This design was run with a modified .lib file in place of the original IHP SG13G2 PDK's. Gate delays, capacitances and power were changed (see the excerpt below), so these are not the results of the original IHP SG13G2. The PDK's .lef, .gds and wire RC files are unchanged.

**src/rtl/uart_pkg.sv**
```systemverilog
// Shared UART definitions: default clocking, bit-period derivation and the
// transmitter state encoding. uart_rx and uart_tx both derive their bit
// period from cycles_per_bit() so the two sides agree by construction.
package uart_pkg;

  localparam int unsigned CLK_HZ_DEFAULT   = 50_000_000;
  localparam int unsigned BIT_RATE_DEFAULT = 9600;

  // Clock cycles per line bit; integer division truncates toward zero.
  function automatic int unsigned cycles_per_bit(input int unsigned clk_hz,
                                                 input int unsigned bit_rate);
    return clk_hz / bit_rate;
  endfunction

  typedef enum logic [1:0] {
    IDLE  = 2'd0,
    START = 2'd1,
    DATA  = 2'd2,
    STOP  = 2'd3
  } tx_state_e;

endpackage

```
**src/rtl/uart_bit_timer.sv**
```systemverilog
// Bit-period timer: pulses bit_done on the last cycle of every bit period
// while enabled, and returns to the start of a period when restart is high.
// bit_done is combinational so the owner can change state on that same edge.
module uart_bit_timer #(
  parameter int CYCLES_PER_BIT = 5208
) (
  input  logic clk,
  input  logic resetn,
  input  logic enable,
  input  logic restart,
  output logic bit_done
);

  localparam int CW = $clog2(CYCLES_PER_BIT + 1);
  localparam logic [CW-1:0] LAST_COUNT = CW'(CYCLES_PER_BIT - 1);

  logic [CW-1:0] count_q;
  logic [CW-1:0] count_d;

  // Next count: restart wins, otherwise count up and wrap at the period end.
  always_comb begin
    count_d  = count_q;
    bit_done = 1'b0;
    if (restart) begin
      count_d = '0;
    end else if (enable) begin
      if (count_q == LAST_COUNT) begin
        count_d  = '0;
        bit_done = 1'b1;
      end else begin
        count_d = count_q + CW'(1);
      end
    end
  end

  // Counter register.
  always_ff @(posedge clk or negedge resetn) begin
    if (!resetn) begin
      count_q <= '0;
    end else begin
      count_q <= count_d;
    end
  end

endmodule

```
**src/rtl/uart_tx.sv**
```systemverilog
// UART transmitter: accepts a byte on a valid/busy handshake and shifts it
// out LSB first as start bit, PAYLOAD_BITS data bits and STOP_BITS stop bits
// on an idle-high line. uart_txd comes straight from a flop, so it never
// glitches, and the async reset forces it high without needing a clock.
module uart_tx
  import uart_pkg::*;
#(
  parameter int BIT_RATE     = BIT_RATE_DEFAULT,
  parameter int CLK_HZ       = CLK_HZ_DEFAULT,
  parameter int PAYLOAD_BITS = 8,
  parameter int STOP_BITS    = 1
) (
  input  logic                    clk,
  input  logic                    resetn,
  output logic                    uart_txd,
  output logic                    uart_tx_busy,
  input  logic                    uart_tx_en,
  input  logic [PAYLOAD_BITS-1:0] uart_tx_data
);

  localparam int CYCLES_PER_BIT = int'(cycles_per_bit(CLK_HZ, BIT_RATE));
  localparam int BW = $clog2(PAYLOAD_BITS + 1);
  localparam logic [BW-1:0] LAST_DATA = BW'(PAYLOAD_BITS - 1);
  localparam logic [BW-1:0] LAST_STOP = BW'(STOP_BITS - 1);

  tx_state_e               state_q, state_d;
  logic                    txd_q, txd_d;
  logic                    busy_q, busy_d;
  logic [PAYLOAD_BITS-1:0] data_q, data_d;
  logic [BW-1:0]           idx_q, idx_d;
  logic                    timer_restart;
  logic                    bit_done;

  // The bit timer is held at zero while idle so the start bit gets a full period.
  assign timer_restart = (state_q == IDLE);

  uart_bit_timer #(
    .CYCLES_PER_BIT(CYCLES_PER_BIT)
  ) u_bit_timer (
    .clk     (clk),
    .resetn  (resetn),
    .enable  (!timer_restart),
    .restart (timer_restart),
    .bit_done(bit_done)
  );

  // Frame sequencing; the data register shifts right so bit 0 is always next.
  always_comb begin
    state_d = state_q;
    txd_d   = txd_q;
    busy_d  = busy_q;
    data_d  = data_q;
    idx_d   = idx_q;
    case (state_q)
      IDLE: begin
        txd_d  = 1'b1;
        busy_d = 1'b0;
        if (uart_tx_en) begin
          data_d  = uart_tx_data;
          idx_d   = '0;
          txd_d   = 1'b0;
          busy_d  = 1'b1;
          state_d = START;
        end
      end
      START: begin
        if (bit_done) begin
          state_d = DATA;
          idx_d   = '0;
          txd_d   = data_q[0];
          data_d  = data_q >> 1;
        end
      end
      DATA: begin
        if (bit_done) begin
          if (idx_q == LAST_DATA) begin
            state_d = STOP;
            idx_d   = '0;
            txd_d   = 1'b1;
          end else begin
            idx_d  = idx_q + BW'(1);
            txd_d  = data_q[0];
            data_d = data_q >> 1;
          end
        end
      end
      STOP: begin
        txd_d = 1'b1;
        if (bit_done) begin
          if (idx_q == LAST_STOP) begin
            state_d = IDLE;
            busy_d  = 1'b0;
            idx_d   = '0;
          end else begin
            idx_d = idx_q + BW'(1);
          end
        end
      end
      default: begin
        state_d = IDLE;
        txd_d   = 1'b1;
        busy_d  = 1'b0;
      end
    endcase
  end

  // State and registered outputs; reset drives the line idle immediately.
  always_ff @(posedge clk or negedge resetn) begin
    if (!resetn) begin
      state_q <= IDLE;
      txd_q   <= 1'b1;
      busy_q  <= 1'b0;
      data_q  <= '0;
      idx_q   <= '0;
    end else begin
      state_q <= state_d;
      txd_q   <= txd_d;
      busy_q  <= busy_d;
      data_q  <= data_d;
      idx_q   <= idx_d;
    end
  end

  assign uart_txd     = txd_q;
  assign uart_tx_busy = busy_q;

endmodule

```
**config.mk**
```make
export PLATFORM = ihp-sg13g2
export DESIGN_NAME = uart_tx
export DESIGN_NICKNAME = d
export VERILOG_FILES = /design/src/rtl/uart_pkg.sv /design/src/rtl/uart_bit_timer.sv /design/src/rtl/uart_tx.sv
export SDC_FILE = /design/constraint.sdc
export NUM_CORES = 1
export LEC_CHECK = 0
export BUFFER_PORTS_ARGS = -buffer_cell sg13g2_buf_2
export CAP_MARGIN = 20
export CORE_MARGIN = 20
export CORE_UTILIZATION = 40
export DETAILED_ROUTE_END_ITERATION = 8
export LIB_FILES = /design/modified/sg13g2_stdcell_typ_1p20V_25C.lib
export PLACE_DENSITY = 0.57
export SLEW_MARGIN = 40
export SYNTH_ARGS = -nofsm -noshare
export SYNTH_HDL_FRONTEND = slang
export SYNTH_HIERARCHICAL = 1
export SYNTH_SLANG_ARGS = --single-unit
export TNS_END_PERCENT = 5
```
**constraint.sdc**
```tcl
create_clock -name clk -period 2.47 [get_ports clk]
set_clock_uncertainty 0.05 [all_clocks]
set_input_delay 0.247 -clock clk [delete_from_list [all_inputs] [get_ports clk]]
set_output_delay 0.247 -clock clk [all_outputs]
set_load 0.01 [all_outputs]
```
**ihp-sg13g2_excerpts/config.mk**
```make
# From ihp-sg13g2/config.mk (excerpt)
# The design's config.mk overrides what is set with ?=.
export DONT_USE_CELLS += \
sg13g2_lgcp_1 \
sg13g2_sighold \
sg13g2_slgcp_1 \
sg13g2_dfrbp_2
export MIN_ROUTING_LAYER    ?= Metal2
export MAX_ROUTING_LAYER    ?= Metal5
```
**ihp-sg13g2_excerpts/tech.lef**
```lef
# From ihp-sg13g2/lef/sg13g2_tech.lef (excerpt)
LAYER Metal2
  TYPE ROUTING ;
  DIRECTION VERTICAL ;
  PITCH 0.48 ;
  WIDTH 0.20 ;
END Metal2
LAYER Metal3
  TYPE ROUTING ;
  DIRECTION HORIZONTAL ;
  PITCH 0.42 ;
  WIDTH 0.20 ;
END Metal3
LAYER Metal4
  TYPE ROUTING ;
  DIRECTION VERTICAL ;
  PITCH 0.48 ;
  WIDTH 0.20 ;
END Metal4
LAYER Metal5
  TYPE ROUTING ;
  DIRECTION HORIZONTAL ;
  PITCH 0.42 ;
  WIDTH 0.20 ;
END Metal5
# From ihp-sg13g2/lef/sg13g2_stdcell.lef (excerpt)
SITE CoreSite
  CLASS CORE ;
  SIZE 0.48 BY 3.78 ;
END CoreSite
```
**ihp-sg13g2_excerpts/setRC.tcl**
```tcl
# From ihp-sg13g2/setRC.tcl (excerpt)
# kohm/um and pF/um, for estimates until the routed wires are extracted.
set_layer_rc -layer Metal2 -resistance 2.53519E-03 -capacitance 1.69121E-04
set_layer_rc -layer Metal3 -resistance 1.54329E-03 -capacitance 1.82832E-04
set_layer_rc -layer Metal4 -resistance 6.31424E-04 -capacitance 1.66454E-04
set_layer_rc -layer Metal5 -resistance 6.84051E-04 -capacitance 8.57431E-05
set_wire_rc -signal -resistance 2.07259E-03 -capacitance 1.73072E-04
set_wire_rc -clock -resistance 2.48603E-03 -capacitance 1.44812E-04
```
**ihp-sg13g2_excerpts/modified/cells.lib**
```liberty
/* modified .lib (not the original values) */
/* Excerpt of the modified library that the flow read. It holds, for a selection of cell families,
   the type with the most total area after synthesis of run 1. It also covers part of the worst
   setup path after layout of run 1. Some of that path's arcs have their delay table, with only the
   index points near the path's slews and loads. The other tables are samples, cut to their first
   index points. Other cells, attributes and tables are omitted. */
/* /design/modified/sg13g2_stdcell_typ_1p20V_25C.lib (modified) */
library (sg13g2_stdcell_typ_1p20V_25C) {
  delay_model : table_lookup;
  capacitive_load_unit (1,pf);
  leakage_power_unit : "1pW";
  time_unit : "1ns";
  voltage_unit : "1V";
  input_threshold_pct_fall : 50;
  input_threshold_pct_rise : 50;
  nom_voltage : 1.2;
  output_threshold_pct_fall : 50;
  output_threshold_pct_rise : 50;
  slew_lower_threshold_pct_fall : 20;
  slew_lower_threshold_pct_rise : 20;
  slew_upper_threshold_pct_fall : 80;
  slew_upper_threshold_pct_rise : 80;
  power_lut_template (POWER_7x7ds1) {
    variable_1 : input_transition_time;
    variable_2 : total_output_net_capacitance;
  }
  lu_table_template (TIMING_DELAY_7x7ds1) {
    variable_1 : input_net_transition;
    variable_2 : total_output_net_capacitance;
  }
  power_lut_template (passive_POWER_7x1ds1) {
    variable_1 : input_transition_time;
  }
  cell (sg13g2_a21oi_1) {
    area : 9.072;
    cell_leakage_power : 74.41;
    pin (Y) {
      direction : "output";
      function : "!((A1*A2)+B1)";
      timing () {
        related_pin : "A1";
        timing_sense : negative_unate;
        timing_type : combinational;
        cell_rise (TIMING_DELAY_7x7ds1) {
          index_1 ("0.0186, 0.0966, 0.174");
          index_2 ("0.001, 0.0234");
          values ( \
            "0.0295534, 0.112583", \
            "0.0457681, 0.133032", \
            "0.0546441, 0.150225" \
          );
        }
      }
    }
    pin (A1) {
      direction : "input";
      capacitance : 0.00229058;
      rise_capacitance : 0.0022693;
      fall_capacitance : 0.00231186;
    }
    pin (A2) {
      direction : "input";
      capacitance : 0.00231761;
      rise_capacitance : 0.00235282;
      fall_capacitance : 0.0022824;
    }
    pin (B1) {
      direction : "input";
      capacitance : 0.0021875;
      rise_capacitance : 0.00224109;
      fall_capacitance : 0.00213392;
    }
  }
  cell (sg13g2_and2_1) {
    area : 9.072;
    cell_leakage_power : 93.5748;
    pin (X) {
      direction : "output";
      function : "(A*B)";
      timing () {
        related_pin : "A";
        timing_sense : positive_unate;
        timing_type : combinational;
        cell_rise (TIMING_DELAY_7x7ds1) {
          index_1 ("0.0186, 0.0966");
          index_2 ("0.001, 0.0234");
          values ( \
            "0.0603307, 0.122925", \
            "0.0896234, 0.153103" \
          );
        }
      }
    }
    pin (A) {
      direction : "input";
      capacitance : 0.00175437;
      rise_capacitance : 0.00175562;
      fall_capacitance : 0.00175311;
    }
    pin (B) {
      direction : "input";
      capacitance : 0.00174992;
      rise_capacitance : 0.00178675;
      fall_capacitance : 0.00171309;
    }
  }
  cell (sg13g2_buf_1) {
    area : 7.2576;
    pin (X) {
      direction : "output";
      function : "A";
      timing () {
        related_pin : "A";
        timing_sense : positive_unate;
        timing_type : combinational;
        cell_rise (TIMING_DELAY_7x7ds1) {
          index_1 ("0.0966, 0.174");
          index_2 ("0.001, 0.0234, 0.039");
          values ( \
            "0.0572523, 0.102967, 0.133084", \
            "0.0716137, 0.117838, 0.147897" \
          );
        }
      }
    }
    pin (A) {
      direction : "input";
      capacitance : 0.00190125;
      rise_capacitance : 0.00192589;
      fall_capacitance : 0.0018766;
    }
  }
  cell (sg13g2_buf_8) {
    area : 23.5872;
    cell_leakage_power : 450.249;
    pin (X) {
      direction : "output";
      function : "A";
    }
    pin (A) {
      direction : "input";
      capacitance : 0.00719526;
      rise_capacitance : 0.00731543;
      fall_capacitance : 0.00707508;
    }
  }
  cell (sg13g2_dfrbpq_1) {
    area : 48.9888;
    cell_leakage_power : 490.095;
    pin (Q) {
      direction : "output";
      function : "IQ";
      timing () {
        related_pin : "CLK";
        timing_sense : non_unate;
        timing_type : rising_edge;
        cell_rise (TIMING_DELAY_7x7ds1) {
          index_1 ("0.0186, 0.0966, 0.174");
          index_2 ("0.001, 0.0234");
          values ( \
            "0.0844085, 0.11964", \
            "0.104697, 0.140239", \
            "0.118558, 0.154035" \
          );
        }
      }
    }
    pin (CLK) {
      direction : "input";
      capacitance : 0.00207726;
      rise_capacitance : 0.00222701;
      fall_capacitance : 0.00190255;
      internal_power () {
        rise_power (passive_POWER_7x1ds1) {
          index_1 ("0.0186, 0.0966, 0.174");
          values ( \
            "0.00994212, 0.00959445, 0.00961821" \
          );
        }
      }
    }
    pin (D) {
      direction : "input";
      capacitance : 0.00106471;
      rise_capacitance : 0.00105715;
      fall_capacitance : 0.00107229;
    }
    pin (RESET_B) {
      direction : "input";
      capacitance : 0.00381499;
      rise_capacitance : 0.00382244;
      fall_capacitance : 0.00380879;
    }
    ff (IQ,IQN) {
      clear : "RESET_B'";
      clocked_on : "CLK";
      next_state : "D";
    }
  }
  cell (sg13g2_inv_1) {
    area : 5.4432;
    cell_leakage_power : 30.2415;
    pin (Y) {
      direction : "output";
      function : "!(A)";
      timing () {
        related_pin : "A";
        timing_sense : negative_unate;
        timing_type : combinational;
        cell_rise (TIMING_DELAY_7x7ds1) {
          index_1 ("0.0186, 0.0966, 0.174");
          index_2 ("0.001, 0.0234");
          values ( \
            "0.0106936, 0.0441464", \
            "0.0207134, 0.0662371", \
            "0.0257188, 0.0837356" \
          );
        }
      }
    }
    pin (A) {
      direction : "input";
      capacitance : 0.00217926;
      rise_capacitance : 0.00221859;
      fall_capacitance : 0.00213994;
    }
  }
  cell (sg13g2_mux2_1) {
    area : 18.144;
    cell_leakage_power : 123.169;
    pin (X) {
      direction : "output";
      function : "(!S*A0)+(S*A1)";
      timing () {
        related_pin : "A0";
        timing_sense : positive_unate;
        timing_type : combinational;
        cell_rise (TIMING_DELAY_7x7ds1) {
          index_1 ("0.0186, 0.0966, 0.174");
          index_2 ("0.001, 0.0234");
          values ( \
            "0.0513233, 0.0972002", \
            "0.0743939, 0.120487", \
            "0.0900933, 0.136767" \
          );
        }
      }
      internal_power () {
        related_pin : "S";
        rise_power (POWER_7x7ds1) {
          index_1 ("0.0186, 0.0966, 0.174");
          index_2 ("0.001, 0.0234");
          values ( \
            "0.00825986, 0.00860621", \
            "0.00817674, 0.00850552", \
            "0.00814835, 0.0084127" \
          );
        }
      }
    }
    pin (A0) {
      direction : "input";
      capacitance : 0.00208541;
      rise_capacitance : 0.00211726;
      fall_capacitance : 0.00205356;
    }
    pin (A1) {
      direction : "input";
      capacitance : 0.00216346;
      rise_capacitance : 0.00219518;
      fall_capacitance : 0.00213174;
    }
    pin (S) {
      direction : "input";
      capacitance : 0.00378773;
      rise_capacitance : 0.00382244;
      fall_capacitance : 0.00375302;
    }
  }
  cell (sg13g2_nand3_1) {
    area : 9.072;
    cell_leakage_power : 52.3109;
    pin (Y) {
      direction : "output";
      function : "!(A*B*C)";
      timing () {
        related_pin : "B";
        timing_sense : negative_unate;
        timing_type : combinational;
        cell_fall (TIMING_DELAY_7x7ds1) {
          index_1 ("0.0186, 0.0966");
          index_2 ("0.0234, 0.039");
          values ( \
            "0.118845, 0.177436", \
            "0.140531, 0.199417" \
          );
        }
      }
    }
    pin (A) {
      direction : "input";
      capacitance : 0.00227502;
      rise_capacitance : 0.00230343;
      fall_capacitance : 0.0022466;
    }
    pin (B) {
      direction : "input";
      capacitance : 0.0023775;
      rise_capacitance : 0.00246078;
      fall_capacitance : 0.00229422;
    }
    pin (C) {
      direction : "input";
      capacitance : 0.00235354;
      rise_capacitance : 0.0024492;
      fall_capacitance : 0.00225789;
    }
  }
  cell (sg13g2_nor2_1) {
    area : 7.2576;
    cell_leakage_power : 53.071;
    pin (Y) {
      direction : "output";
      function : "!(A+B)";
    }
    pin (A) {
      direction : "input";
      capacitance : 0.00301027;
      rise_capacitance : 0.00298206;
      fall_capacitance : 0.00303849;
    }
    pin (B) {
      direction : "input";
      capacitance : 0.00288987;
      rise_capacitance : 0.00296284;
      fall_capacitance : 0.00281689;
    }
  }
  cell (sg13g2_nor4_2) {
    area : 21.7728;
    pin (Y) {
      direction : "output";
      function : "!(A+B+C+D)";
      timing () {
        related_pin : "C";
        timing_sense : negative_unate;
        timing_type : combinational;
        cell_rise (TIMING_DELAY_7x7ds1) {
          index_1 ("0.0966, 0.174");
          index_2 ("0.001, 0.0468");
          values ( \
            "0.0829188, 0.282693", \
            "0.0943776, 0.30018" \
          );
        }
      }
    }
    pin (A) {
      direction : "input";
      capacitance : 0.00570129;
      rise_capacitance : 0.00563543;
      fall_capacitance : 0.00576715;
    }
    pin (B) {
      direction : "input";
      capacitance : 0.00565999;
      rise_capacitance : 0.00564281;
      fall_capacitance : 0.00567715;
    }
    pin (C) {
      direction : "input";
      capacitance : 0.00561534;
      rise_capacitance : 0.00564315;
      fall_capacitance : 0.00558753;
    }
    pin (D) {
      direction : "input";
      capacitance : 0.00547863;
      rise_capacitance : 0.00566149;
      fall_capacitance : 0.00529577;
    }
  }
  cell (sg13g2_o21ai_1) {
    area : 9.072;
    cell_leakage_power : 59.5208;
    pin (Y) {
      direction : "output";
      function : "!((A1+A2)*B1)";
      timing () {
        related_pin : "A1";
        timing_sense : negative_unate;
        timing_type : combinational;
        cell_fall (TIMING_DELAY_7x7ds1) {
          index_1 ("0.0966, 0.174");
          index_2 ("0.001, 0.0234");
          values ( \
            "0.0644267, 0.155368", \
            "0.0790997, 0.181542" \
          );
        }
      }
      internal_power () {
        related_pin : "B1";
        rise_power (POWER_7x7ds1) {
          index_1 ("0.0186, 0.0966");
          index_2 ("0.001, 0.0234, 0.039");
          values ( \
            "0.00162257, 0.00211461, 0.00210731", \
            "0.00147563, 0.00188848, 0.00192582" \
          );
        }
      }
    }
    pin (A1) {
      direction : "input";
      capacitance : 0.00273096;
      rise_capacitance : 0.00280599;
      fall_capacitance : 0.00265593;
    }
    pin (A2) {
      direction : "input";
      capacitance : 0.00270589;
      rise_capacitance : 0.00285731;
      fall_capacitance : 0.00255446;
    }
    pin (B1) {
      direction : "input";
      capacitance : 0.0025998;
      rise_capacitance : 0.00267269;
      fall_capacitance : 0.00252691;
    }
  }
  cell (sg13g2_or4_1) {
    area : 14.5152;
    cell_leakage_power : 60.8134;
    pin (X) {
      direction : "output";
      function : "(A+B+C+D)";
      timing () {
        related_pin : "A";
        timing_sense : positive_unate;
        timing_type : combinational;
        cell_rise (TIMING_DELAY_7x7ds1) {
          index_1 ("0.0186, 0.0966");
          index_2 ("0.001, 0.0234");
          values ( \
            "0.044583, 0.0905461", \
            "0.0730158, 0.118878" \
          );
        }
      }
    }
    pin (A) {
      direction : "input";
      capacitance : 0.00194089;
      rise_capacitance : 0.00195076;
      fall_capacitance : 0.00193101;
    }
    pin (B) {
      direction : "input";
      capacitance : 0.00187286;
      rise_capacitance : 0.00189919;
      fall_capacitance : 0.00184654;
    }
    pin (C) {
      direction : "input";
      capacitance : 0.00184829;
      rise_capacitance : 0.00188653;
      fall_capacitance : 0.00181007;
    }
    pin (D) {
      direction : "input";
      capacitance : 0.00178672;
      rise_capacitance : 0.00186493;
      fall_capacitance : 0.00170851;
    }
  }
  cell (sg13g2_xnor2_1) {
    area : 14.5152;
    cell_leakage_power : 134.389;
    pin (Y) {
      direction : "output";
      function : "!(A^B)";
      timing () {
        related_pin : "A";
        timing_sense : non_unate;
        timing_type : combinational;
        cell_rise (TIMING_DELAY_7x7ds1) {
          index_1 ("0.0186, 0.0966, 0.174");
          index_2 ("0.001, 0.0234, 0.039");
          values ( \
            "0.0310058, 0.106257, 0.157518", \
            "0.0467045, 0.124592, 0.176061", \
            "0.0564569, 0.140429, 0.192343" \
          );
        }
      }
    }
    pin (A) {
      direction : "input";
      capacitance : 0.0037666;
      rise_capacitance : 0.00378884;
      fall_capacitance : 0.00374436;
    }
    pin (B) {
      direction : "input";
      capacitance : 0.00340917;
      rise_capacitance : 0.00342344;
      fall_capacitance : 0.0033949;
    }
  }
}
```
Results with the modified .lib:
Word-level counts from Yosys, hierarchy flattened --
Index checks and enable logic that the tools add are counted.
Storage, ports and cells: logic and storage cells 61, register bits after elaboration 29, bits of input ports 11, output and inout bits 2
Cells by class: eq/ne operators 12, $add $sub $neg 2, mux-type cells 32, reductions and logical operators 9
Operators with widths (number):
- $mux 8 | 4
- $mux 13 | 2
- $mux 4 | 6
- $pmux 8 s3 | 1
- $pmux 4 s4 | 1
- $ne 2x2->1 const B | 7
- $add 13x1->13 const B | 1
- $eq 13x13->1 const B | 1
- $mux 2 | 6
- $mux 1 | 9
- $pmux 2 s4 | 1
- $reduce_and 6->1 | 1
- $reduce_and 5->1 | 1
- $add 4x1->4 const B | 1
- $eq 2x2->1 const B | 2
- $eq 4x3->1 const B | 1
- $logic_not 4->1 | 1
- $pmux 1 s4 | 1
- $reduce_and 4->1 | 1
- $reduce_and 3->1 | 1
- $reduce_bool 3->1 | 1
- $eq 2x1->1 const B | 1
- $logic_not 2->1 | 1
- $pmux 1 s2 | 1
- 2 further kinds | 2

Depth between registers and ports, before layout --
Gate-level depths: netlist of run 1.
depth in word-level cells 5, depth in mapped cells 12, depth with buffers taken out 8

Modules after synthesis --
The synthesis of run 1 kept the hierarchy.
By module, submodules not included:
- uart_tx | area an instance 1709.1 µm², instances 1, seq. area each 783.8 µm², cells an instance 97
- uart_bit_timer | area an instance 1357.2 µm², instances 1, seq. area each 636.9 µm², cells an instance 87

Worst setup path after synthesis of run 1 --
OpenSTA, ideal clock, no wires.
kind register to register, start register u_bit_timer.count_q[0], end register data_q[0], arrival 903 ps, data required time 2358 ps, stages on the path, launching flop included 12, library setup time 62 ps, setup slack 1455 ps, cells stage by stage dfrbpq_1 -> nand3_1 -> nor4_2 -> nand4_1 -> buf_4 -> nor3_1 -> buf_4 -> nor2b_1 -> mux2_1 -> o21ai_1 -> buf_8 -> mux2_1
On the way: longest elaborated chain between the ends 5, elaborated cells between the ends (all ways) 6, classes of those cells eq/ne: 3; mux: 2; reduce/logical: 1
Ends and longest elaborated chain:
- start: declaration | line uart_bit_timer.sv:17 | logic [CW-1:0] count_q;
- start signal: assignment | line uart_bit_timer.sv:41 | count_q <= count_d;
- $eq 13x13->1 (*) | line uart_bit_timer.sv:27 | if (count_q == LAST_COUNT) begin
- $mux 1 (*) | line uart_bit_timer.sv:27
- $mux 1 (*) | line uart_bit_timer.sv:24 | if (restart) begin
- named net bit_done | line uart_tx.sv:32 | logic bit_done;
- $ne 2x2->1 (no source line)
- $reduce_and 5->1 (no source line) (*)
- end signal: assignment | line uart_tx.sv:119 | data_q <= data_d;
- end: declaration | line uart_tx.sv:29 | logic [PAYLOAD_BITS-1:0] data_q, data_d;
The timed path passes the listed nets; every way through them passes the cells marked *. A chain may end at the register's enable or synchronous reset.

Worst setup path after layout of run 1 --
start register u_bit_timer.count_q[0], end register idx_q[3]
On the way: longest elaborated chain between the ends 5, elaborated cells between the ends (all ways) 7, classes of those cells eq/ne: 4; mux: 2; reduce/logical: 1
Ends and longest elaborated chain:
- $eq 13x13->1 (*) | line uart_bit_timer.sv:27
- $mux 1 (*) | line uart_bit_timer.sv:27
- $mux 1 (*) | line uart_bit_timer.sv:24
- named net bit_done | line uart_tx.sv:32
- $ne 2x2->1 (no source line)
- $reduce_and 4->1 (no source line) (*)
- end signal: assignment | line uart_tx.sv:120 | idx_q <= idx_d;
- end: declaration | line uart_tx.sv:30 | logic [BW-1:0] idx_q, idx_d;
Marked as above.

The excerpt's cells in the synthesized netlist of run 1 --
Instances and area:
- dfrbpq_1 | number 29, area of all instances 1420.7 µm²
- mux2_1 | number 18, area of all instances 326.6 µm²
- o21ai_1 | number 13, area of all instances 117.9 µm²
- nor2_1 | number 16, area of all instances 116.1 µm²
- nand3_1 | number 10, area of all instances 90.7 µm²
- a21oi_1 | number 8, area of all instances 72.6 µm²
- xnor2_1 | number 5, area of all instances 72.6 µm²
- inv_1 | number 13, area of all instances 70.8 µm²
- buf_8 | number 2, area of all instances 47.2 µm²
- nor4_2 | number 2, area of all instances 43.5 µm²
- buf_1 | number 5, area of all instances 36.3 µm²
- and2_1 | number 3, area of all instances 27.2 µm²
- or4_1 | number 1, area of all instances 14.5 µm²
- types not in the excerpt (17) | number 59, area of all instances 609.6 µm²
- total | number 184, area of all instances 3066.3 µm²

Worst setup path after layout of run 1, arc by arc --
Extracted parasitics: loads include the wires, and delays are computed at the effective capacitance, not at the whole load.
Launch: kind register to register, launch clock arrival 0.1345 ns
Arcs:
- dfrbpq_1 | arc CLK->Q, edges rise->rise, wire delay to the input 0.0000 ns, input transition 0.0212 ns, fanout 5, output load 0.0177 pF, cell delay 0.1113 ns
- nand3_1 | arc B->Y, edges rise->fall, wire delay to the input 0.0001 ns, input transition 0.0430 ns, fanout 5, output load 0.0271 pF, cell delay 0.1393 ns
- nor4_2 | arc C->Y, edges fall->rise, wire delay to the input 0.0002 ns, input transition 0.1498 ns, fanout 1, output load 0.0055 pF, cell delay 0.1110 ns
- nand4_1 | arc D->Y, edges rise->fall, wire delay to the input 0.0000 ns, input transition 0.0858 ns, fanout 2, output load 0.0060 pF, cell delay 0.0915 ns
- nor3_1 | arc C->Y, edges fall->rise, wire delay to the input 0.0000 ns, input transition 0.0650 ns, fanout 4, output load 0.0140 pF, cell delay 0.1350 ns
- buf_1 | arc A->X, edges rise->rise, wire delay to the input 0.0002 ns, input transition 0.1492 ns, fanout 8, output load 0.0316 pF, cell delay 0.1286 ns
- nand3_1 | arc C->Y, edges rise->fall, wire delay to the input 0.0002 ns, input transition 0.0932 ns, fanout 3, output load 0.0134 pF, cell delay 0.1003 ns
- nor4_1 | arc D->Y, edges fall->rise, wire delay to the input 0.0000 ns, input transition 0.0828 ns, fanout 2, output load 0.0091 pF, cell delay 0.1358 ns
- o21ai_1 | arc A1->Y, edges rise->fall, wire delay to the input 0.0001 ns, input transition 0.1495 ns, fanout 1, output load 0.0038 pF, cell delay 0.0868 ns
- o21ai_1 | arc B1->Y, edges fall->rise, wire delay to the input 0.0000 ns, input transition 0.0491 ns, fanout 1, output load 0.0015 pF, cell delay 0.0329 ns
At the end point: arrival 1.2080 ns, data required time 2.4936 ns, setup slack 1.2857 ns

Results with the modified .lib:
==> impl_metrics.ini, run 1 <==
[outcome]
status = completed

[clock_network]
cts.sinks = 29
clkSlewWorstSetupHoldPaths_ns = 0.03
cts_tree = done
hold_buffers = 0
cts_made_buffers = 9
clock_latency_ns = 0.14
cts_root_buffer = buf_4
clk_path_buf_depth = 2
postCtsResizedCells = 0
htreeDepth = 3
cts_setup_buffers = 0

[power]
swShare_pct = 17.75
comb_power_share_pct = 11.2
seqPwrFrac_pct = 62.6
internal_power_mw = 0.9024
p_per_area_nw_per_um2 = 333.2
ir_drop_uv = 1792
switchingPower_mw = 0.1948
p_clk_share_pct = 26.2
p_leak_nw = 249.2

[route]
wire_per_inst_um = 24.24
drc = 0
firstDrtPassIters = 4
via_count = 1379
ant_nets = 0
drt-vias-per-instance = 6.536
wl_um = 5114
drt-initial-drc-count = 124

[worst_setup_path]
critPathTopFamily = simple AND/OR/NAND/NOR gates
cp_max_fo = 8
crit_arrival_ns = 1.21
crit_required_ns = 2.49
path_cells = nand3_1 -> nor4_2 -> nand4_1 -> nor3_1 -> buf_1 -> nand3_1 -> nor4_1 -> o21ai_1 -> o21ai_1
critical_path_class = register to register
end_kind = register
slowest_stage = nand3_1
slowest_delay_ns = 0.14
cp-start-kind = register
critical_path_buf_inv_count = 1

[run]
cap_viol_max_count = 0

[finish]
antenna_cells = 0
area_delta_synth_final_pct = 7.397
nFillCells = 457
multi_input_area_um2 = 1430
layoutNonFillerInstCount = 211
nNetsFinal = 221
drive_gt1_share_pct = 13.27
seq_area_um2 = 1421

[yosys]
yosysTopAreaCellShare_pct = 46.33
synth_cell_types = 30
post-synth-top-count-cell = dfrbpq_1
yosysTopAreaCell = dfrbpq_1
syn_nets = 195
netlist_instances = 184
synth_top_cells_by_count = dfrbpq_1 (29), mux2_1 (18), nor2_1 (16)
yosys_warnings = 4
ys_seq_elements = 29
synth_area_leaders = dfrbpq_1 (46%), mux2_1 (11%), o21ai_1 (3.8%)
ys_seq_area_share_pct = 46.33
synth_ff_type = dfrbpq_1
syn_avg_cell_area_um2 = 16.66
syn_area_um2 = 3066

[sta]
min_period_over_period_pct = 47.95
worstMarginPinSlew_ns = 0.3871
slew_headroom_pct = 84.56
final-hold-violation-count = 0
fanout_violations = 0
fmax_mhz = 844.4
drv_slew = 0
setup_viol = 0
fin_ws_ns = 1.286
rsz0062_at_grt = no
min_period_ns = 1.184
tns_ns = 0

[global_route]
grt_pass1_wl_um = 8460
gr-total-overflow = 0
grtUsageTotal_pct = 4.733
antenna_found_initial = 0
grt_pass1_vias = 1431
grt_max_degree = 9

[placement]
gp_routability_congestion = 0.4833
place_hpwl_um = 3894
dp_slack_ns = 1.288
port_buffers = 12
post-place-cells = 199

[floorplan]
die_area_um2 = 16270
io_pins = 13
core_area_um2 = 7265
rows = 22
start_util_pct = 42.21
die_w_um = 127.6
die_h_um = 127.6
tap-cell-count = 0

[min_path]
min_path_type = register to register
==> layer usage <==
layer | wire length (um) | global-route usage [%] | up-vias
Metal4 | 65 | 0 | 0
Metal2 | 2981 | 12.82 | 646
Metal3 | 2067 | 6.864 | 22
Metal5 | 0 | 0 | -
Metal1 | - | - | 711
==> logic make-up after synthesis <==
group	count (synthesis)	share of synthesized area (%)
xor+xnor	10	4.734
simple gates	72	21.60
compound gates	29	9.643
flops	29	46.33
buf+inv	26	7.042
mux	18	10.65
==> power by group through the flow <==
stage / Clock (mW) / Combinational [mW] / Sequential [mW]
finish: 0.287 / 0.123 / 0.687
global route: 0.312 / 0.140 / 0.695
detailed placement: 0 / 0.121 / 0.691
CTS: 0.294 / 0.123 / 0.687
floorplan: 0 / 0.0899 / 0.677
global placement: 0 / 0.118 / 0.689
==> final cells by class <==
cell class                 count  share of cell area (%)
clock buffer                   9                   3.967
clock inverter                 3                  0.4959
inverter                      15                   2.590
multi-input combinational    129                   43.42
sequential                    29                   43.14
timing repair buffer          26                   6.391
==> worst reg2reg max path: stages (launching register included) <==
cell and delay (ns):
dfrbpq_1 0.11, nand3_1 0.14, nor4_2 0.11, nand4_1 0.09, nor3_1 0.14, buf_1 0.13, nand3_1 0.10, nor4_1 0.14
o21ai_1 0.09, o21ai_1 0.03
==> sequential cells by signal (all words and copies together) (netlist names) <==
signal	cells
u_bit_timer/count_q	13
data_q	8
idx_q	4
state_q	2
uart_tx_busy	1
uart_txd	1
==> worst paths after layout <==
path	startpoint	cells past startpoint	endpoint	slack (ns)
max in group asynchronous	resetn	3	u_bit_timer/count_q[0]$_DFFE_PN0P_	1.94
min in group asynchronous	resetn	1	data_q[6]$_DFFE_PN0P_	0.17
worst min-delay path	uart_tx_busy$_DFFE_PN0P_	2	uart_tx_busy$_DFFE_PN0P_	0.11
worst max register to register	u_bit_timer/count_q[0]$_DFFE_PN0P_	9	idx_q[3]$_DFFE_PN0P_	1.29
worst max-delay path	u_bit_timer/count_q[0]$_DFFE_PN0P_	9	idx_q[3]$_DFFE_PN0P_	1.29
worst min register to register	uart_tx_busy$_DFFE_PN0P_	2	uart_tx_busy$_DFFE_PN0P_	0.11
==> through the flow <==
stage | total power, mW | util (%) | area [um2] | hold slack (ns)
after detailed placement | 0.8124 | 43.31 | 3146 | 0.1123
after global placement | 0.8064 | 43.31 | 3146 | 0.1084
after global routing | 1.147 | 45.33 | 3293 | 0.1274
final | 1.097 | 45.33 | 3293 | 0.1137
after floorplan | 0.7666 | - | 3066 | 0.09858
after CTS | 1.104 | 45.33 | 3293 | 0.1154
==> cells in the final DEF (no fill, tap or decap), types with 3 or more instances in the layout <==
master | netlist | layout
a21oi_2 | 3 | 3
buf_2 | 2 | 12
buf_1 | 5 | 14
nor4_1 | 4 | 4
dfrbpq_1 | 29 | 29
xor2_1 | 5 | 5
o21ai_1 | 13 | 13
nand2b_1 | 8 | 8
nand4_1 | 6 | 6
buf_4 | 2 | 9
nand3_1 | 10 | 10
nand2_1 | 10 | 10
inv_1 | 13 | 16
nor3_1 | 7 | 7
and2_1 | 3 | 3
mux2_1 | 18 | 18
xnor2_1 | 5 | 5
nor2_1 | 16 | 16
a21oi_1 | 8 | 8
Note: power is estimated with default switching activity, not from simulation.
==> run 2: changes to the inputs <==
Settings changed: ABC_AREA from default to 1.
Clock period 2.47 ns to 1.09 ns, I/O delays scaled along.
Results with the modified .lib:
==> run 2 against run 1 <==
  * Routed wire length down 7.6%
  * Area after synthesis fell by 0.12%
  * Sequential power grew to 2.6 times the previous value
  * Die area hardly changed
  * Total power rose to 3.1 times the previous value
  * Sequential share of layout area increased by 0.095 points
  * Global-route usage decreased by 0.16 points
  * Count of clock-buffer cells in the layout did not move
  * Hold slack got worse by 0.061 ns
  * First-iteration DRC count down 44%
  * Largest power group unchanged
==> impl_metrics.ini, run 2 <==
[outcome]
status = completed

[yosys]
synth.area.mux_share_pct = 0
synth_top_cells_by_count = nand2_1 (88), dfrbpq_1 (29), inv_1 (26)
synth_cell_types = 24
syn_avg_cell_area_um2 = 13.49
synth_compound_area_share_pct = 3.790
syn_area_um2 = 3063
yosysTopAreaCell = dfrbpq_1
syn_nets = 238
synth_ff_type = dfrbpq_1
synthSimpleGateAreaFrac_pct = 39.93
yosys_warnings = 4
ys_seq_area_share_pct = 46.39
post-synth-top-count-cell = nand2_1
synth_area_leaders = dfrbpq_1 (46%), nand2_1 (21%), nand3_1 (7.4%)
synth_comb_area_leader = simple AND/OR/NAND/NOR gates
yosys.area_share.xor_xnor_pct = 1.422
yosysTopAreaCellShare_pct = 46.39
netlist_instances = 227
ys_seq_elements = 29

[clock_network]
clk_path_buf_depth = 2
cts.sinks = 29
clkSlewWorstSetupHoldPaths_ns = 0.02
hold_buffers = 0
cts_root_buffer = buf_4
postCtsResizedCells = 0
cts_setup_buffers = 0
cts_made_buffers = 9
htreeDepth = 3
clock_latency_ns = 0.14
cts_tree = done

[sta]
rsz0062_at_grt = no
final-hold-violation-count = 0
tns_ns = 0
fin_ws_ns = 0.3022
slew_headroom_pct = 93.29
min_period_over_period_pct = 72.28
min_period_ns = 0.7878
worstMarginPinSlew_ns = 0.1684
setup_viol = 0
fmax_mhz = 1269
drv_slew = 0
fanout_violations = 0

[floorplan]
rows = 22
start_util_pct = 42.39
tap-cell-count = 0
io_pins = 13
core_area_um2 = 7225
die_area_um2 = 16260
die_w_um = 127.5
die_h_um = 127.5

[route]
firstDrtPassIters = 4
drt-initial-drc-count = 70
wl_um = 4727
via_count = 1453
drt-vias-per-instance = 5.676
ant_nets = 0
drc = 0
wire_per_inst_um = 18.46

[min_path]
min_path_type = input pin to async pin

[global_route]
grt_pass1_vias = 1503
grt_pass1_wl_um = 8251
grtUsageTotal_pct = 4.574
grt_max_degree = 9
antenna_found_initial = 0
gr-total-overflow = 0

[placement]
dp_slack_ns = 0.3065
port_buffers = 12
gp_routability_congestion = 0.4815
place_hpwl_um = 3523

[worst_setup_path]
crit_arrival_ns = 0.81
cp_max_fo = 8
end_kind = register
crit_required_ns = 1.11
critical_path_class = register to register
cp-start-kind = register

[finish]
largest_reg_flops = 13
drive_gt1_share_pct = 12.50
area_delta_synth_final_pct = 7.287
final_cell_mix = nand2_1 (88), inv_1 (29), dfrbpq_1 (29)
nFillCells = 480
nNetsFinal = 266
regMostFlops = u_bit_timer/count_q
top_regs = u_bit_timer/count_q x13, data_q x8, idx_q x4
antenna_cells = 0
layout_commonest_cell = nand2_1

[run]
cap_viol_max_count = 0

[power]
finalPower_mw = 3.359
ir_drop_uv = 8616
p_per_area_nw_per_um2 = 1022
p_leak_nw = 242.3
run 2: cell count changes after synthesis, sizes merged, moves of 2 or more:
cell	before	now
a21o	2	0
and2	3	0
buf	11	3
inv	15	28
mux2	18	0
nand2	10	92
nand2b	8	5
nand3	10	25
nand4	6	4
nor3	7	5
nor4	6	0
o21ai	13	1
xnor2	5	1
xor2	5	2
run 2: area by class of cell:
type | count | area [um2] | share of cell area, %
Clock buffer | 9 | 130.6 | 3.976
Multi-Input combinational cell | 167 | 1383 | 42.08
Clock inverter | 3 | 16.33 | 0.4970
Inverter | 28 | 166.9 | 5.080
Timing Repair Buffer | 20 | 168.7 | 5.135
Sequential cell | 29 | 1421 | 43.24
run 2: cell families after synthesis:
kind of cell	after synthesis
simple gates	152
buf+inv	31
flops	29
compound gates	12
xor+xnor	3
run 2: power by group:
part / switching [mW] / total, mW / internal [mW]
Combinational: 0.559 / 0.943 / 0.384
Sequential: 0.105 / 1.77 / 1.66
Clock: 0.229 / 0.650 / 0.421
Total: 0.894 / 3.36 / 2.47
run 2: final timing paths:
kind / slack (ns) / depth (start not counted) / startpoint / endpoint
worst min register to register: 0.10 / 2 / data_q[2]$_DFFE_PN0P_ / data_q[2]$_DFFE_PN0P_
worst min-delay path: 0.05 / 1 / resetn / data_q[4]$_DFFE_PN0P_
worst max-delay path: 0.30 / 11 / state_q[0]$_DFFE_PN0P_ / data_q[2]$_DFFE_PN0P_
min in group clk: 0.06 / 5 / uart_tx_data[7] / data_q[7]$_DFFE_PN0P_
max in group asynchronous: 0.70 / 3 / resetn / u_bit_timer/count_q[5]$_DFFE_PN0P_
worst max register to register: 0.30 / 11 / state_q[0]$_DFFE_PN0P_ / data_q[2]$_DFFE_PN0P_
run 2: routing by layer:
layer	wire length, um	up-vias	part of all wire (%)	GRT usage, %
Metal3	2390	13	51	7.952
Metal5	0	-	0	0
Metal2	2274	647	48	10.65
Metal4	62	0	1.3	0
Metal1	-	793	-	-
run 2: through the flow:
stage               hold WS, ns  std cells  cell area, um2  util (%)
finish                  0.05282        256            3286     45.48
global route            0.04349        256            3286     45.48
CTS                     0.04741        256            3286     45.48
detailed placement      0.09628        244            3139     43.45
global placement        0.09454        244            3139     43.45
floorplan               0.08864        227            3063         -
run 2: worst max-delay path: stages, from the launching register on:
cell and delay (ns):
dfrbpq_1 0.13, inv_1 0.03, nand2_2 0.03, inv_1 0.03, nor2_1 0.08, nand3_1 0.06
inv_1 0.02, nand2_1 0.05, a21oi_2 0.06, buf_1 0.10, nand3_1 0.05, nand2_1 0.02
==> run 3: changes to the inputs <==
Clock period 1.09 ns to 0.8 ns, I/O delays scaled along.
Results with the modified .lib:
==> run 3 against run 2 <==
  * Worst setup slack lost 0.22 ns
  * Sequential share of layout area shrank 0.40 points
  * Flip-flop and latch count is the same
  * Core utilization grew 0.43 points
  * Total power grew 37%
  * Count of clock-buffer cells in the layout is the same
  * Via count shrank 2.1%
  * Global-route usage shrank 0.20 points
  * Combinational power grew 42%
  * Critical path depth is the same
  * Non-clock buffer count grew 3
==> impl_metrics.ini, run 3 (same netlist as run 2, synthesis figures left out) <==
[sta]
fmax_mhz = 1393
holdWs_ns = 0.02237
drv_slew = 0
min_period_over_period_pct = 89.76
slew_headroom_pct = 93.41
final-hold-violation-count = 0
worstMarginPinSlew_ns = 0.1652
fanout_violations = 0
rsz0062_at_grt = no
tns_ns = 0
setup_viol = 0
min_period_ns = 0.7181

[power]
ir_drop_uv = 10590
comb_power_share_pct = 29.0
switchingPower_mw = 1.206
seqPwrFrac_pct = 51.9
p_per_area_nw_per_um2 = 1391
p_leak_nw = 244.7
swShare_pct = 26.14
p_clk_share_pct = 19.1
internal_power_mw = 3.407

[worst_setup_path]
cp_max_fo = 8
critPathLaunch = u_bit_timer/count_q[10]$_DFFE_PN0P_
worstReg2RegStart = u_bit_timer/count_q[10]$_DFFE_PN0P_
regToRegSetupSlack_ns = 0.08
crit_required_ns = 0.83
r2r_end = data_q[0]$_DFFE_PN0P_
critical_path_class = register to register
reg2regPathDepth = 11
cp-start-kind = register
crit_arrival_ns = 0.75
end_kind = register

[route]
drc = 0
wl_um = 4662
wire_per_inst_um = 18.00
drt-vias-per-instance = 5.494
ant_nets = 0
firstDrtPassIters = 4
via_count = 1423
drt-initial-drc-count = 71

[finish]
drive_gt1_share_pct = 12.74
top_regs = u_bit_timer/count_q x13, data_q x8, idx_q x4
nNetsFinal = 269
area_delta_synth_final_pct = 8.294
multi_input_area_um2 = 1386
antenna_cells = 0
final_cell_mix = nand2_1 (88), inv_1 (29), dfrbpq_1 (29)
layout_commonest_cell = nand2_1
nFillCells = 460
layoutNonFillerInstCount = 259
largest_reg_flops = 13
regMostFlops = u_bit_timer/count_q
seq_area_um2 = 1421

[clock_network]
clock_latency_ns = 0.14
htreeDepth = 3
cts_root_buffer = buf_4
clk_path_buf_depth = 2
clkSlewWorstSetupHoldPaths_ns = 0.02
cts_tree = done
cts_setup_buffers = 0
cts.sinks = 29
cts_made_buffers = 9

[global_route]
grt_max_degree = 9
grtUsageTotal_pct = 4.377
gr-total-overflow = 0
grt_pass1_wl_um = 7668
antenna_found_initial = 0
grt_pass1_vias = 1418

[min_path]
min_path_type = input pin to async pin

[floorplan]
rows = 22
die_w_um = 127.5
io_pins = 13
tap-cell-count = 0
core_area_um2 = 7225
start_util_pct = 42.39
die_area_um2 = 16260
die_h_um = 127.5

[placement]
post-place-cells = 247
place_hpwl_um = 3568
port_buffers = 12
gp_routability_congestion = 0.4814

[run]
cap_viol_max_count = 0

[outcome]
status = completed
[run 3: changes by cell type in the layout (fill, tap and decap cells not counted)]
cell | previous run | this run
buf_4 | 9 | 10
nor2_2 | 0 | 1
nor2_1 | 16 | 15
buf_1 | 7 | 10
buf_2 | 13 | 12
[run 3: final cells by class]
type | count | area share (%)
multi-input cells | 167 | 41.79
flip-flops and latches | 29 | 42.83
clock buffers | 9 | 3.939
clock inverters | 3 | 0.4923
inverters | 28 | 5.033
repair buffers | 23 | 5.908
[run 3: power by group through the flow]
stage               Sequential, mW  Combinational (mW)  Clock, mW
global placement              2.40                1.34          0
finish                        2.39                1.34      0.883
detailed placement            2.41                1.33          0
global route                  2.42                1.54      0.973
CTS                           2.40                1.33      0.910
floorplan                     2.38                1.09          0
[run 3: timing repair]
item,4_1_cts,5_1_grt
hold buffers,0,0
gates resized for setup,0,3
endpoints found under the setup margin,0,8
[run 3: worst max-delay path by stage]
stage,to,slack (ns),cells after the start
after floorplan,data_q[0]$_DFFE_PN0P_,0.13,12
after global placement,data_q[1]$_DFFE_PN0P_,0.06,11
after detailed placement,data_q[2]$_DFFE_PN0P_,0.05,11
after CTS,data_q[2]$_DFFE_PN0P_,0.04,11
after global routing,data_q[7]$_DFFE_PN0P_,0.002,11
final,data_q[0]$_DFFE_PN0P_,0.08,11
[run 3: metrics by stage]
step	total power [mW]	cell area (um2)	util, %	setup slack, ns
floorplan	3.471	3063	-	0.1295
global placement	3.749	3159	43.72	0.05795
detailed placement	3.738	3159	43.72	0.05131
CTS	4.642	3306	45.76	0.04119
global route	4.930	3317	45.91	0.002404
finish	4.613	3317	45.91	0.08190
[run 3: critical path: stages (launching register included)]
cell	delay, ns
dfrbpq_1	0.12
inv_1	0.03
nor2_1	0.04
nand2_1	0.05
nor2_2	0.04
nand3_1	0.05
inv_1	0.02
nand2_1	0.06
a21oi_2	0.07
buf_4	0.08
nand3_1	0.04
nand2_1	0.02
[run 3: metal layers]
layer	global-route usage (%)	wire [um]	vias up
Metal5	0	0	-
Metal4	0	32	0
Metal3	7.397	2320	12
Metal2	10.48	2309	614
Metal1	-	-	797
